--- config.mk ---
export PLATFORM = ihp-sg13g2
export DESIGN_NAME = debug_ctrl_v2
export DESIGN_NICKNAME = d
export VERILOG_FILES = /design/src/rtl/debug_pkg.sv /design/src/rtl/debug_word_tx.sv /design/src/rtl/debug_ctrl_v2.sv
export SDC_FILE = /design/constraint.sdc
export NUM_CORES = 1
export LEC_CHECK = 0
export BUFFER_PORTS_ARGS = -buffer_cell sg13g2_buf_2
export CAP_MARGIN = 20
export CORE_MARGIN = 20
export CORE_UTILIZATION = 35
export CTS_BUF_LIST = sg13g2_buf_2
export DETAILED_ROUTE_END_ITERATION = 8
export PLACE_DENSITY_LB_ADDON = 0.25
export RECOVER_POWER = 50
export SLEW_MARGIN = 20
export SYNTH_ARGS = -nofsm -noshare
export SYNTH_HDL_FRONTEND = slang
export SYNTH_HIERARCHICAL = 1
export SYNTH_SLANG_ARGS = --single-unit
--- constraint.sdc ---
create_clock -name clock_i -period 1.7 [get_ports clock_i]
set_input_delay 0.34 -clock clock_i [delete_from_list [all_inputs] [get_ports clock_i]]
set_output_delay 0.34 -clock clock_i [all_outputs]
set_load 0.005 [all_outputs]
--- src/rtl/debug_pkg.sv ---
// Shared definitions for the debug controller.
// Contents: top-level FSM encoding (also driven out on state_o), dump sub-phases,
// UART command bytes and the end-of-program marker word.
package debug_pkg;

    localparam int unsigned NB_BYTE = 8;

    typedef enum logic [2:0] {
        StLoad = 3'd0,
        StCmd  = 3'd1,
        StStep = 3'd2,
        StRun  = 3'd3,
        StDump = 3'd4
    } state_e;

    // Which word of the dump is being sent.
    typedef enum logic [1:0] {
        PhPc  = 2'd0,
        PhCnt = 2'd1,
        PhReg = 2'd2,
        PhMem = 2'd3
    } dump_phase_e;

    // Per-word sequence: present address, latch read data, wait for serialiser.
    typedef enum logic [1:0] {
        StepAddr  = 2'd0,
        StepLatch = 2'd1,
        StepSend  = 2'd2
    } dump_step_e;

    localparam logic [7:0] CMD_STEP  = 8'h01;
    localparam logic [7:0] CMD_RUN   = 8'h02;
    localparam logic [7:0] CMD_DUMP  = 8'h03;
    localparam logic [7:0] CMD_LOAD  = 8'h04;
    localparam logic [7:0] CMD_BREAK = 8'h05;

    // All-ones terminator; sliced down to the machine word width by users.
    localparam logic [63:0] END_OF_PROGRAM = 64'hFFFF_FFFF_FFFF_FFFF;

endpackage

--- src/rtl/debug_word_tx.sv ---
// Word serialiser for the debug dump.
// A start_i pulse latches word_i; the word then leaves as NB_DATA/8 bytes, LSB first,
// one tx_start_o pulse per byte, each waiting for tx_done_i before the next.
// done_o pulses once after the last byte's tx_done_i.
// Ports: clock_i, reset_i (sync, active high), start_i, word_i, tx_data_o, tx_start_o,
//        tx_done_i, done_o.
module debug_word_tx
    import debug_pkg::*;
#(
    parameter int unsigned NB_DATA = 32
) (
    input  logic               clock_i,
    input  logic               reset_i,
    input  logic               start_i,
    input  logic [NB_DATA-1:0] word_i,
    output logic [7:0]         tx_data_o,
    output logic               tx_start_o,
    input  logic               tx_done_i,
    output logic               done_o
);

    localparam int unsigned N_BYTES = NB_DATA / NB_BYTE;
    localparam int unsigned NB_IDX  = (N_BYTES > 1) ? $clog2(N_BYTES) : 1;

    logic               busy_q, busy_d;
    logic [NB_IDX-1:0]  idx_q, idx_d;
    logic [NB_DATA-1:0] shift_q, shift_d;
    logic [7:0]         data_q, data_d;
    logic               start_q, start_d;
    logic               done_q, done_d;

    always_comb begin
        busy_d  = busy_q;
        idx_d   = idx_q;
        shift_d = shift_q;
        data_d  = data_q;
        start_d = 1'b0;
        done_d  = 1'b0;
        if (!busy_q) begin
            if (start_i) begin
                busy_d  = 1'b1;
                idx_d   = '0;
                data_d  = word_i[7:0];
                shift_d = word_i >> NB_BYTE;
                start_d = 1'b1;
            end
        // A done coinciding with our own start pulse cannot belong to this byte.
        end else if (tx_done_i && !start_q) begin
            if (idx_q == NB_IDX'(N_BYTES - 1)) begin
                busy_d = 1'b0;
                done_d = 1'b1;
            end else begin
                idx_d   = idx_q + NB_IDX'(1);
                data_d  = shift_q[7:0];
                shift_d = shift_q >> NB_BYTE;
                start_d = 1'b1;
            end
        end
    end

    always_ff @(posedge clock_i) begin
        if (reset_i) begin
            busy_q  <= 1'b0;
            idx_q   <= '0;
            shift_q <= '0;
            data_q  <= '0;
            start_q <= 1'b0;
            done_q  <= 1'b0;
        end else begin
            busy_q  <= busy_d;
            idx_q   <= idx_d;
            shift_q <= shift_d;
            data_q  <= data_d;
            start_q <= start_d;
            done_q  <= done_d;
        end
    end

    assign tx_data_o  = data_q;
    assign tx_start_o = start_q;
    assign done_o     = done_q;

endmodule

--- src/rtl/debug_ctrl_v2.sv ---
// Debug controller between the UART byte stream and the MIPS pipeline.
// LOAD assembles rx bytes (LSB first) into instruction words and writes them until the
// all-ones terminator or the last address; CMD decodes run-control bytes; STEP/RUN gate
// the pipeline; DUMP sends PC, [cycle count], registers and data memory over UART.
// Optional feature macro: DEBUG_CYCLE_COUNT_EN adds the cycle counter and its dump word.
// Ports: clock_i/reset_i (sync, active high); rx_data_i/rx_valid_i from UART rx;
//        tx_data_o/tx_start_o/tx_done_i to UART tx; instr_* program write port;
//        en_pipeline_o, halt_i, pc_i pipeline control; reg_*/mem_* debug read ports
//        (1-cycle read latency); state_o current FSM state.
module debug_ctrl_v2
    import debug_pkg::*;
#(
    parameter int unsigned NB_DATA       = 32,
    parameter int unsigned NB_REG        = 5,
    parameter int unsigned N_REGISTER    = 32,
    parameter int unsigned NB_ADDR       = 7,
    parameter int unsigned N_MEMORY_DATA = 128
) (
    input  logic               clock_i,
    input  logic               reset_i,
    input  logic [7:0]         rx_data_i,
    input  logic               rx_valid_i,
    output logic [7:0]         tx_data_o,
    output logic               tx_start_o,
    input  logic               tx_done_i,
    output logic [NB_DATA-1:0] instr_data_o,
    output logic [NB_ADDR-1:0] instr_addr_o,
    output logic               instr_we_o,
    output logic               en_pipeline_o,
    input  logic               halt_i,
    input  logic [NB_DATA-1:0] pc_i,
    output logic               reg_sel_o,
    output logic [NB_REG-1:0]  reg_addr_o,
    input  logic [NB_DATA-1:0] reg_data_i,
    output logic               mem_sel_o,
    output logic [NB_ADDR-1:0] mem_addr_o,
    input  logic [NB_DATA-1:0] mem_data_i,
    output logic [2:0]         state_o
);

    localparam int unsigned N_BYTES = NB_DATA / NB_BYTE;
    localparam int unsigned NB_IDX  = (N_BYTES > 1) ? $clog2(N_BYTES) : 1;

    state_e             state_q, state_d;
    dump_phase_e        phase_q, phase_d;
    dump_step_e         step_q, step_d;
    logic [NB_IDX-1:0]  byte_cnt_q, byte_cnt_d;
    logic [NB_DATA-1:0] word_q, word_d;
    logic               we_q, we_d;
    logic [NB_ADDR-1:0] addr_q, addr_d;
    logic               en_q, en_d;
    logic [NB_REG-1:0]  reg_addr_q, reg_addr_d;
    logic [NB_ADDR-1:0] mem_addr_q, mem_addr_d;
`ifdef DEBUG_CYCLE_COUNT_EN
    logic [NB_DATA-1:0] cnt_q, cnt_d;
`endif

    logic               word_start;
    logic [NB_DATA-1:0] word_val;
    logic               word_done;

    always_comb begin
        state_d    = state_q;
        phase_d    = phase_q;
        step_d     = step_q;
        byte_cnt_d = byte_cnt_q;
        word_d     = word_q;
        we_d       = 1'b0;
        addr_d     = addr_q;
        en_d       = en_q;
        reg_addr_d = reg_addr_q;
        mem_addr_d = mem_addr_q;
        word_start = 1'b0;
        word_val   = '0;
`ifdef DEBUG_CYCLE_COUNT_EN
        cnt_d = en_q ? cnt_q + NB_DATA'(1) : cnt_q;
`endif

        unique case (state_q)
            StLoad: begin
                if (we_q) begin
                    addr_d = addr_q + NB_ADDR'(1);
                    // Memory full: the write just issued was the last address.
                    if (addr_q == {NB_ADDR{1'b1}}) state_d = StCmd;
                end
                if (rx_valid_i) begin
                    word_d = (word_q >> NB_BYTE) | (NB_DATA'(rx_data_i) << (NB_DATA - NB_BYTE));
                    if (byte_cnt_q == NB_IDX'(N_BYTES - 1)) begin
                        byte_cnt_d = '0;
                        if (word_d == END_OF_PROGRAM[NB_DATA-1:0]) begin
                            state_d = StCmd;
                            addr_d  = '0;
                        end else begin
                            we_d = 1'b1;
                        end
                    end else begin
                        byte_cnt_d = byte_cnt_q + NB_IDX'(1);
                    end
                end
            end
            StCmd: begin
                if (rx_valid_i) begin
                    case (rx_data_i)
                        CMD_STEP: begin
                            state_d = StStep;
                            en_d    = 1'b1;
                        end
                        CMD_RUN: begin
                            state_d = StRun;
                            en_d    = 1'b1;
                        end
                        CMD_DUMP: begin
                            state_d = StDump;
                            phase_d = PhPc;
                            step_d  = StepAddr;
                        end
                        CMD_LOAD: begin
                            state_d    = StLoad;
                            addr_d     = '0;
                            byte_cnt_d = '0;
`ifdef DEBUG_CYCLE_COUNT_EN
                            cnt_d = '0;
`endif
                        end
                        default: ;
                    endcase
                end
            end
            StStep: begin
                en_d    = 1'b0;
                state_d = StDump;
                phase_d = PhPc;
                step_d  = StepAddr;
            end
            StRun: begin
                // halt and break together still make a single stop.
                if (halt_i || (rx_valid_i && rx_data_i == CMD_BREAK)) begin
                    en_d    = 1'b0;
                    state_d = StDump;
                    phase_d = PhPc;
                    step_d  = StepAddr;
                end
            end
            StDump: begin
                unique case (step_q)
                    // Address is on the port this cycle; read data is valid next cycle.
                    StepAddr: step_d = StepLatch;
                    StepLatch: begin
                        word_start = 1'b1;
                        step_d     = StepSend;
                        unique case (phase_q)
                            PhPc:  word_val = pc_i;
`ifdef DEBUG_CYCLE_COUNT_EN
                            PhCnt: word_val = cnt_q;
`else
                            PhCnt: word_val = '0;
`endif
                            PhReg: word_val = reg_data_i;
                            PhMem: word_val = mem_data_i;
                            default: word_val = '0;
                        endcase
                    end
                    StepSend: begin
                        if (word_done) begin
                            step_d = StepAddr;
                            unique case (phase_q)
`ifdef DEBUG_CYCLE_COUNT_EN
                                PhPc:  phase_d = PhCnt;
`else
                                PhPc:  phase_d = PhReg;
`endif
                                PhCnt: phase_d = PhReg;
                                PhReg: begin
                                    if (reg_addr_q == NB_REG'(N_REGISTER - 1)) begin
                                        reg_addr_d = '0;
                                        phase_d    = PhMem;
                                    end else begin
                                        reg_addr_d = reg_addr_q + NB_REG'(1);
                                    end
                                end
                                PhMem: begin
                                    if (mem_addr_q == NB_ADDR'(N_MEMORY_DATA - 1)) begin
                                        mem_addr_d = '0;
                                        phase_d    = PhPc;
                                        state_d    = StCmd;
                                    end else begin
                                        mem_addr_d = mem_addr_q + NB_ADDR'(1);
                                    end
                                end
                                default: phase_d = PhPc;
                            endcase
                        end
                    end
                    default: step_d = StepAddr;
                endcase
            end
            default: state_d = StLoad;
        endcase
    end

    always_ff @(posedge clock_i) begin
        if (reset_i) begin
            state_q    <= StLoad;
            phase_q    <= PhPc;
            step_q     <= StepAddr;
            byte_cnt_q <= '0;
            word_q     <= '0;
            we_q       <= 1'b0;
            addr_q     <= '0;
            en_q       <= 1'b0;
            reg_addr_q <= '0;
            mem_addr_q <= '0;
`ifdef DEBUG_CYCLE_COUNT_EN
            cnt_q      <= '0;
`endif
        end else begin
            state_q    <= state_d;
            phase_q    <= phase_d;
            step_q     <= step_d;
            byte_cnt_q <= byte_cnt_d;
            word_q     <= word_d;
            we_q       <= we_d;
            addr_q     <= addr_d;
            en_q       <= en_d;
            reg_addr_q <= reg_addr_d;
            mem_addr_q <= mem_addr_d;
`ifdef DEBUG_CYCLE_COUNT_EN
            cnt_q      <= cnt_d;
`endif
        end
    end

    debug_word_tx #(
        .NB_DATA(NB_DATA)
    ) u_word_tx (
        .clock_i   (clock_i),
        .reset_i   (reset_i),
        .start_i   (word_start),
        .word_i    (word_val),
        .tx_data_o (tx_data_o),
        .tx_start_o(tx_start_o),
        .tx_done_i (tx_done_i),
        .done_o    (word_done)
    );

    assign instr_data_o  = word_q;
    assign instr_addr_o  = addr_q;
    assign instr_we_o    = we_q;
    assign en_pipeline_o = en_q;
    assign reg_sel_o     = (state_q == StDump);
    assign mem_sel_o     = (state_q == StDump);
    assign reg_addr_o    = reg_addr_q;
    assign mem_addr_o    = mem_addr_q;
    assign state_o       = state_q;

endmodule

==> run summary, run 1 <==
WL per Instance - 26.4 microns
clk slew on worst S/H paths - 90 ps
grt ovf - 0
failing checks - fanout limit
Initial DRC Count - 288
CP peak stage delay - 340 ps
CP top delay family - buffers and inverters
DP Area - 12900 sq um
max-cap violations - 0
Switching Fraction - 16.4%
Hold Fails Final Rpt - 0
first-pass GRT wire length - 40200 microns
Fin Setup TNS - 0 ps
clk sink count - 99
vias in the first global route - 5919
Synth top cells by count - nor2_1, dfrbpq_1, nand2_1
Netlist Area Pre-Place - 10600 sq um
ANT nets after route - 0
nets@finish - 1103
outcome - finished with violations
Worst Path Arrival - 1780 ps
RSZ-0062 raised after global routing - false
largest net degree at the start of global routing - 17
register share of total power - 75.6%
worst-margin pin slew - 320 ps
finished layout cell area - 13000 sq um
n_diodes - 0
CP max FO - 8
internal power - 0.00348 W
PwrDens - 320 nW/um^2
kind of start point of the critical path - flop
number of H-tree levels - 4
#FFs+latches synth - 99
unique cell type count in the Yosys netlist - 36
Synth top area share - 45.8%
Setup-failing EPs final - 0
Gate power share - 6.5%
Fin Clk Skew - 17.0 ps
clk buf depth - 2
clock power share - 17.9%
CP Class - reg -> reg
Worst EP required - 1950 ps
Worst Path Buf+Inv - 2
Slew Limit Fails - 0
Setup Buffers After CTS - 0
synth-to-layout area growth - 22.8%
fin crit period - 1540 ps
max-fanout violation count - 1
sequential cell area fraction in the yosys report - 45.8%
Crit-path slowest cell - dfrbpq_1
starting density of the core - 35.9%
most common cell in the netlist - nor2_1
dpl hpwl - 21800 microns
top-level I/O count - 176
share of cells above drive strength 1 - 14.6%
Pleak - 1060 nW
GP Congestion - 0.511
cell count after synthesis - 683
DR pass1 iterations - 5
endpoint class of the critical path - flop
Synth area leaders - dfrbpq_1, nor2_1, mux2_1
Synth Flop Type - dfrbpq_1
DRC viols - 0
area leader, netlist - dfrbpq_1
synth warn - 4
WL final - 26500 microns
relative slew slack - 87.2%
hold crit path type - in -> reg
latest clock arrival within the worst-skew pair - 380 ps
die width - 214 microns
CTS tree - built
Tot GR Track Use - 7.79%
Net Sw Power - 0.000685 W
Syn Area/Cell - 15.5 sq um
initial antenna violation count - 0
DR vias - 5705
Fmax - 0.650 GHz
Die ar. - 45800 sq um
CORE AREA - 29600 sq um
Die H - 214 microns
CTS Buf Count - 17
drt via density - 5.68
Max VDD drop - 0.00297 V
crit path cell chain - buf_2 > buf_1 > mux2_1 > a22oi_1 > nor2_1 > o21ai_1 > a221oi_1
I/O Buffers - 175
Tcrit/Tclk final - 90.4%
Core Rows - 45
# Taps - 0
Root Driver - buf_2
[cell type report]
class | count | area, sq um
clock buffer | 17 | 154
clock inverter | 13 | 70.8
fill | 1909 | 16500
inverter | 11 | 61.7
multi-input combinational | 512 | 5090
sequential | 99 | 4850
tie | 99 | 719
timing repair buffer | 254 | 2080
[registers in the layout, indices dropped and copies added, names as in the netlist]
register	flops
byte_cnt_q	2
reg_addr_o	5
instr_data_o	32
u_word_tx/busy_q	1
u_word_tx/idx_q	2
u_word_tx/done_o	1
u_word_tx/shift_q	24
mem_addr_o	7
step_q	2
instr_we_o	1
phase_q	2
instr_addr_o	7
u_word_tx/tx_data_o	8
en_pipeline_o	1
u_word_tx/tx_start_o	1
state_o	3
[placed cells by master, fill, tap and decap left out]
| master | n |
|---|---|
| nor2b_1 | 5 |
| dfrbpq_1 | 99 |
| a22oi_1 | 33 |
| or3_1 | 9 |
| nor3_1 | 7 |
| nor2b_2 | 2 |
| a21oi_1 | 53 |
| nor4_2 | 3 |
| nand3b_1 | 4 |
| inv_2 | 1 |
| nor4_1 | 4 |
| buf_1 | 136 |
| inv_1 | 23 |
| xnor2_1 | 4 |
| nand2_2 | 2 |
| a21o_1 | 2 |
| and4_1 | 4 |
| nand2b_1 | 5 |
| o21ai_1 | 49 |
| a221oi_1 | 24 |
| nand4_1 | 22 |
| or2_1 | 3 |
| xor2_1 | 9 |
| buf_8 | 1 |
| and2_1 | 11 |
| buf_4 | 2 |
| nand2_1 | 81 |
| nor2_1 | 106 |
| a21oi_2 | 2 |
| or2_2 | 1 |
| buf_2 | 132 |
| tiehi | 99 |
| nor2_2 | 1 |
| and3_1 | 4 |
| nand3_1 | 27 |
| mux2_1 | 35 |
[per-layer routing]
layer	vias to the layer above	global-route usage, %	wire [microns]
Metal1	3021	-	-
Metal2	2599	20.8	15500
Metal3	83	11.1	10400
Metal4	2	0.390	627
Metal5	-	0	4
[final timing paths]
kind,startpoint,endpoint,depth (start not counted),slack (ps)
worst min-delay path,rx_data_i[0],instr_data_o[24]$_SDFFE_PP0P_,3,140
worst min register to register,instr_data_o[3]$_SDFFE_PP0P_,instr_data_o[3]$_SDFFE_PP0P_,2,310
worst max register to register,phase_q[0]$_SDFFE_PP0P_,u_word_tx/tx_data_o[7]$_SDFFE_PP0P_,7,160
worst max-delay path,phase_q[0]$_SDFFE_PP0P_,u_word_tx/tx_data_o[7]$_SDFFE_PP0P_,7,160
[logic make-up (layout without fill, tap and decap cells)]
logic type | Yosys count | after routing | synth area share (%)
compound gates | 163 | 163 | 15.9
xor+xnor | 13 | 13 | 1.78
buf+inv | 70 | 295 | 6.14
flops | 99 | 99 | 45.8
mux | 35 | 35 | 5.99
other cells | 2 | 99 | 0.137
simple gates | 301 | 301 | 24.3
[metrics by stage]
step                power (W)  cells  hold WS [ps]  setup WS (ps)  utilization, %
finish                0.00417   1005           136            163            44.1
global route          0.00431   1005          60.6           14.7            44.1
CTS                   0.00420   1005           113           84.2            44.5
detailed placement    0.00350    975           284            103            43.7
global placement      0.00350    975           278            138            43.7
floorplan             0.00335    780           272           71.4               -
[repair_timing]
action	in CTS	in global routing
endpoints found under the hold margin	0	0
hold buffers	0	0
resized for setup	0	3
endpoints found under the setup margin	0	8
[tightest hold or removal path, stage by stage]
cell and delay (ps):
buf_2 70, nand2_1 30, a21oi_1 50
[power by group through the flow]
stage / sequential, W / clock (W) / combinational [W]
3_5_place_dp: 0.00323 / 0 / 0.000271
4_1_cts: 0.00315 / 0.000785 / 0.000271
6_report: 0.00315 / 0.000748 / 0.000270
3_3_place_gp: 0.00323 / 0 / 0.000270
2_1_floorplan: 0.00322 / 0 / 0.000130
5_1_grt: 0.00314 / 0.000870 / 0.000302
Power figures use the tool's default switching activity.
==> run 2: changes to the inputs <==
--- a/config.mk
+++ b/config.mk
@@ -10,9 +10,10 @@
 export CORE_MARGIN = 20
 export CORE_UTILIZATION = 35
 export CTS_BUF_LIST = sg13g2_buf_2
+export CTS_CLUSTER_SIZE = 7
 export DETAILED_ROUTE_END_ITERATION = 8
 export PLACE_DENSITY_LB_ADDON = 0.25
-export RECOVER_POWER = 50
+export RECOVER_POWER = 25
 export SLEW_MARGIN = 20
 export SYNTH_ARGS = -nofsm -noshare
 export SYNTH_HDL_FRONTEND = slang
==> run 2 against run 1 <==
The run still ends with fanout limit unresolved. Via count hardly changed. Sequential share of layout area is 0.15 points lower. Total power hardly changed. Hold slack better by 0.96 ps. Critical path type unchanged. Sequential power hardly changed. Clock power hardly changed. Global-route usage stayed put. Sequential cell count stayed put.
==> run summary, run 2 (synthesis results as in run 1) <==
Final Worst Setup Slack - 163 ps (about the same)
Worst Path Arrival - 1780 ps (about the same)
final cell count without fillers - 1005 (unchanged)
latest clock arrival within the worst-skew pair - 380 ps (about the same)
Fin Setup TNS - 0 ps (unchanged)
failing checks - fanout limit (unchanged)
die width - 214 microns (unchanged)
CORE AREA - 29600 sq um (unchanged)
Die H - 214 microns (unchanged)
post-place setup slack - 103 ps (unchanged)
drt via density - 5.67 (was 5.68)
I/O Buffers - 175 (unchanged)
CTS Buf Count - 17 (unchanged)
Pleak - 1070 nW (was 1060 nW)
Setup-failing EPs final - 0 (unchanged)
PwrDens - 319 nW/um^2 (was 320 nW/um^2)
dpl hpwl - 21800 microns (unchanged)
fin crit period - 1540 ps (about the same)
GP Congestion - 0.511 (unchanged)
number of flip-flops in the largest register - 32 (unchanged)
number of H-tree levels - 4 (unchanged)
Core Rows - 45 (unchanged)
DRC viols - 0 (unchanged)
Fin Clk Skew - 16.6 ps (was 17.0 ps)
# Taps - 0 (unchanged)
Max VDD drop - 0.00297 V (about the same)
share of cells above drive strength 1 - 17.5% (was 14.6%)
largest net degree at the start of global routing - 17 (unchanged)
top-level I/O count - 176 (unchanged)
Tot GR Track Use - 7.79% (unchanged)
DR pass1 iterations - 5 (unchanged)
n_diodes - 0 (unchanged)
worst-margin pin slew - 322 ps (was 320 ps)
vias in the first global route - 5919 (unchanged)
Slew Limit Fails - 0 (unchanged)
synth-to-layout area growth - 23.3% (was 22.8%)
CTS tree - built (unchanged)
first-pass GRT wire length - 40200 microns (unchanged)
relative slew slack - 87.1% (was 87.2%)
nets@finish - 1103 (unchanged)
starting density of the core - 35.9% (unchanged)
CP Class - reg -> reg (unchanged)
Tcrit/Tclk final - 90.4% (about the same)
DR vias - 5702 (was 5705)
Die ar. - 45800 sq um (unchanged)
ANT nets after route - 0 (unchanged)
Hold Fails Final Rpt - 0 (unchanged)
clk buf depth - 2 (unchanged)
kind of start point of the critical path - flop (unchanged)
WL final - 26500 microns (about the same)
clk sink count - 99 (unchanged)
initial antenna violation count - 0 (unchanged)
WL per Instance - 26.4 microns (about the same)
CP max FO - 8 (unchanged)
endpoint class of the critical path - flop (unchanged)
outcome - finished with violations (unchanged)
most common cell after layout, fill and taps aside - buf_2 (was buf_1)
Root Driver - buf_2 (unchanged)
Inst Count DP - 975 (unchanged)
clk slew on worst S/H paths - 90 ps (about the same)
grt ovf - 0 (unchanged)
Fmax - 0.650 GHz (about the same)
Worst EP required - 1940 ps (was 1950 ps)
max-fanout violation count - 1 (unchanged)
max-cap violations - 0 (unchanged)
RSZ-0062 raised after global routing - false (unchanged)
Initial DRC Count - 278 (was 288)
most frequent cells in the layout - buf_2, buf_1, nor2_1 (was buf_1, buf_2, nor2_1)
hold crit path type - in -> reg (unchanged)
-- run 2: cell count changes in the layout (fill, tap and decap cells not counted) --
cell and delta:
buf_2 +29, buf_1 -29
-- run 2: final timing paths --
check / start / endpoint / cells past startpoint / slack, ps
worst max register to register: phase_q[0]$_SDFFE_PP0P_ / u_word_tx/tx_data_o[7]$_SDFFE_PP0P_ / 7 / 160
worst min register to register: en_pipeline_o$_SDFFE_PP0P_ / en_pipeline_o$_SDFFE_PP0P_ / 2 / 310
worst max-delay path: phase_q[0]$_SDFFE_PP0P_ / u_word_tx/tx_data_o[7]$_SDFFE_PP0P_ / 7 / 160
worst min-delay path: rx_data_i[0] / instr_data_o[24]$_SDFFE_PP0P_ / 3 / 140
-- run 2: layout make-up --
| class | count | area, sq um |
|---|---|---|
| clock buffers | 17 | 154 |
| tie cells | 99 | 719 |
| clock inverters | 13 | 70.8 |
| fillers | 1897 | 16500 |
| inverters | 11 | 61.7 |
| flip-flops and latches | 99 | 4850 |
| repair buffers | 254 | 2140 |
| multi-input cells | 512 | 5090 |
-- run 2: per-layer routing --
metal	vias to the layer above	track usage [%]	wire (microns)
Metal1	3017	-	-
Metal3	89	11.1	10300
Metal5	-	0	0
Metal2	2596	20.8	15400
Metal4	0	0.390	712
-- run 2: stage by stage --
stage                     total power, W  hold slack, ps  utilization (%)  instance area [sq um]
after floorplan                  0.00335             272                -                  11300
after global placement           0.00350             278             43.7                  12900
after detailed placement         0.00350             284             43.7                  12900
after CTS                        0.00420             113             44.5                  13100
after global routing             0.00431            60.6             44.2                  13100
final                            0.00417             137             44.2                  13100
-- run 2: timing repair --
| action | CTS | global route |
|---|---|---|
| hold endpoints to repair | 0 | 0 |
| resized for setup | 0 | 3 |
| hold buffers | 0 | 0 |
| endpoints found under the setup margin | 0 | 8 |
| setup buffers | 0 | 0 |
-- run 2: where the power goes --
group	total (W)	internal [W]	switching [W]
Sequential	0.00315	0.00314	0.0000154
Combinational	0.000272	0.000129	0.000143
Clock	0.000747	0.000219	0.000527
Total	0.00417	0.00348	0.000685
-- run 2: worst max-delay path, cell delays in order (launching register included) --
cell	delay, ps
dfrbpq_1	340
buf_2	200
buf_1	230
mux2_1	220
a22oi_1	150
nor2_1	70
o21ai_1	150
a221oi_1	70
==> run 3: changes to the inputs <==
--- a/config.mk
+++ b/config.mk
@@ -7,7 +7,7 @@
 export LEC_CHECK = 0
 export BUFFER_PORTS_ARGS = -buffer_cell sg13g2_buf_2
 export CAP_MARGIN = 20
-export CORE_MARGIN = 20
+export CORE_MARGIN = 18
 export CORE_UTILIZATION = 35
 export CTS_BUF_LIST = sg13g2_buf_2
 export CTS_CLUSTER_SIZE = 7
==> run 3 against run 2 <==
The run still ends with fanout limit unresolved. Via count fell by 0.35%. Utilization rose by 0.12 points. Die area fell by 3.7%. Wire length fell by 1.2%. Clock-buffer cell count did not move. Global-route usage barely moved. Maximum frequency rose by 2.1%. Hold slack improved by 28 ps. Critical path depth rose by 3. Final area rose by 0.26%. Largest cell class unchanged.
==> run summary, run 3 (synthesis results as in run 1) <==
Setup Buffers After CTS - 0 (unchanged)
nets@finish - 1107 (was 1103)
first-pass GRT wire length - 39700 microns (was 40200 microns)
Fmax - 0.664 GHz (was 0.650 GHz)
Core Rows - 45 (unchanged)
number of H-tree levels - 4 (unchanged)
CP peak stage delay - 200 ps (was 340 ps)
largest net degree at the start of global routing - 17 (unchanged)
max-fanout violation count - 1 (unchanged)
vias in the first global route - 5883 (was 5919)
Tcrit/Tclk final - 88.6% (was 90.4%)
Initial DRC Count - 290 (was 278)
# Taps - 0 (unchanged)
most frequent cells in the layout - buf_2, buf_1, nor2_1 (unchanged)
initial antenna violation count - 0 (unchanged)
latest clock arrival within the worst-skew pair - 360 ps (was 380 ps)
endpoint class of the critical path - flop (unchanged)
DRC viols - 0 (unchanged)
dpl hpwl - 21400 microns (was 21800 microns)
Setup-failing EPs final - 0 (unchanged)
RSZ-0062 raised after global routing - false (unchanged)
Pleak - 1060 nW (was 1070 nW)
Max VDD drop - 0.00442 V (was 0.00297 V)
fin crit period - 1510 ps (was 1540 ps)
PwrDens - 318 nW/um^2 (was 319 nW/um^2)
CORE AREA - 29600 sq um (unchanged)
clk buf depth - 2 (unchanged)
drt via density - 5.63 (was 5.67)
Hold Fails Final Rpt - 0 (unchanged)
DR vias - 5682 (was 5702)
max-cap violations - 0 (unchanged)
worst-margin pin slew - 342 ps (was 322 ps)
number of flip-flops in the largest register - 32 (unchanged)
Worst EP required - 1920 ps (was 1940 ps)
DR pass1 iterations - 4 (was 5)
post-place setup slack - 166 ps (was 103 ps)
clk sink count - 99 (unchanged)
Die ar. - 44100 sq um (was 45800 sq um)
Slew Limit Fails - 0 (unchanged)
synth-to-layout area growth - 23.7% (was 23.3%)
DP Area - 13000 sq um (was 12900 sq um)
Root Driver - buf_2 (unchanged)
Design Power - 0.00417 W (about the same)
n_diodes - 0 (unchanged)
top-level I/O count - 176 (unchanged)
ANT nets after route - 0 (unchanged)
die width - 210 microns (was 214 microns)
WL per Instance - 25.9 microns (was 26.4 microns)
CP max FO - 8 (unchanged)
Crit-path slowest cell - dfrbpq_1 (unchanged)
failing checks - fanout limit (unchanged)
CTS hold repair buffers - 0 (unchanged)
clk slew on worst S/H paths - 80 ps (was 90 ps)
Tot GR Track Use - 7.77% (was 7.79%)
Worst Path Arrival - 1720 ps (was 1780 ps)
most common cell after layout, fill and taps aside - buf_2 (unchanged)
crit path cell chain - or2_1 > or2_1 > nor2_1 > nand2_2 > buf_1 > buf_1 > buf_1 > nor2_1 > o21ai_1 > a221oi_1 (was buf_2 > buf_1 > mux2_1 > a22oi_1 > nor2_1 > o21ai_1 > a221oi_1)
grt ovf - 0 (unchanged)
GP Congestion - 0.498 (was 0.511)
Die H - 210 microns (was 214 microns)
CP Class - reg -> reg (unchanged)
CTS tree - built (unchanged)
hold crit path type - in -> reg (unchanged)
WL final - 26200 microns (was 26500 microns)
Fin Clk Skew - 11.6 ps (was 16.6 ps)
post-cts gate resize count - 0 (unchanged)
Fin Setup TNS - 0 ps (unchanged)
outcome - finished with violations (unchanged)
relative slew slack - 86.4% (was 87.1%)
I/O Buffers - 175 (unchanged)
critical path's most frequent cell - buf_1
starting density of the core - 35.9% (unchanged)
finished layout cell area - 13100 sq um (about the same)
share of cells above drive strength 1 - 17.2% (was 17.5%)
CTS Buf Count - 17 (unchanged)
Final Worst Setup Slack - 194 ps (was 163 ps)
kind of start point of the critical path - flop (unchanged)
run 3: per-layer routing:
metal,up-vias,wire (microns),global-route usage (%)
Metal1,3034,-,-
Metal2,2573,15300,20.8
Metal3,75,10300,11.1
Metal4,0,569,0.249
Metal5,-,0,0
run 3: path summary, 6_finish.rpt:
check,from,to,slack [ps],depth (start not counted)
setup / recovery,state_o[0]$_SDFFE_PP0P_,u_word_tx/tx_data_o[7]$_SDFFE_PP0P_,190,10
hold / removal,reset_i,u_word_tx/idx_q[1]$_SDFFE_PP0P_,170,2
setup reg to reg,state_o[0]$_SDFFE_PP0P_,u_word_tx/tx_data_o[7]$_SDFFE_PP0P_,190,10
hold reg to reg,instr_data_o[6]$_SDFFE_PP0P_,instr_data_o[6]$_SDFFE_PP0P_,310,2
run 3: layout make-up:
class | instances | area (sq um)
clock buffer | 17 | 154
timing repair buffer | 258 | 2170
clock inverter | 13 | 70.8
multi-input combinational | 512 | 5090
inverter | 11 | 59.9
sequential | 99 | 4850
tie | 99 | 719
fill | 1914 | 16400
run 3: where the power goes:
part / internal, W / switching [W]
logic: 0.000125 / 0.000141
registers: 0.00313 / 0.0000152
clock network: 0.000219 / 0.000531
run 3: through the flow:
| step | cells | utilization, % | hold slack [ps] |
|---|---|---|---|
| after floorplan | 780 | - | 272 |
| after global placement | 979 | 43.8 | 278 |
| after detailed placement | 979 | 43.8 | 287 |
| after CTS | 1009 | 44.6 | 136 |
| after global routing | 1009 | 44.4 | 96.2 |
| final | 1009 | 44.4 | 165 |
run 3: worst max-delay path, delay by kind of cell, from the launching register on:
family	cells	cell delay (ps)
AOI/OAI and AO/OA	2	180
and+or+nand+nor	5	530
buffers and inverters	3	470
DFF	1	200
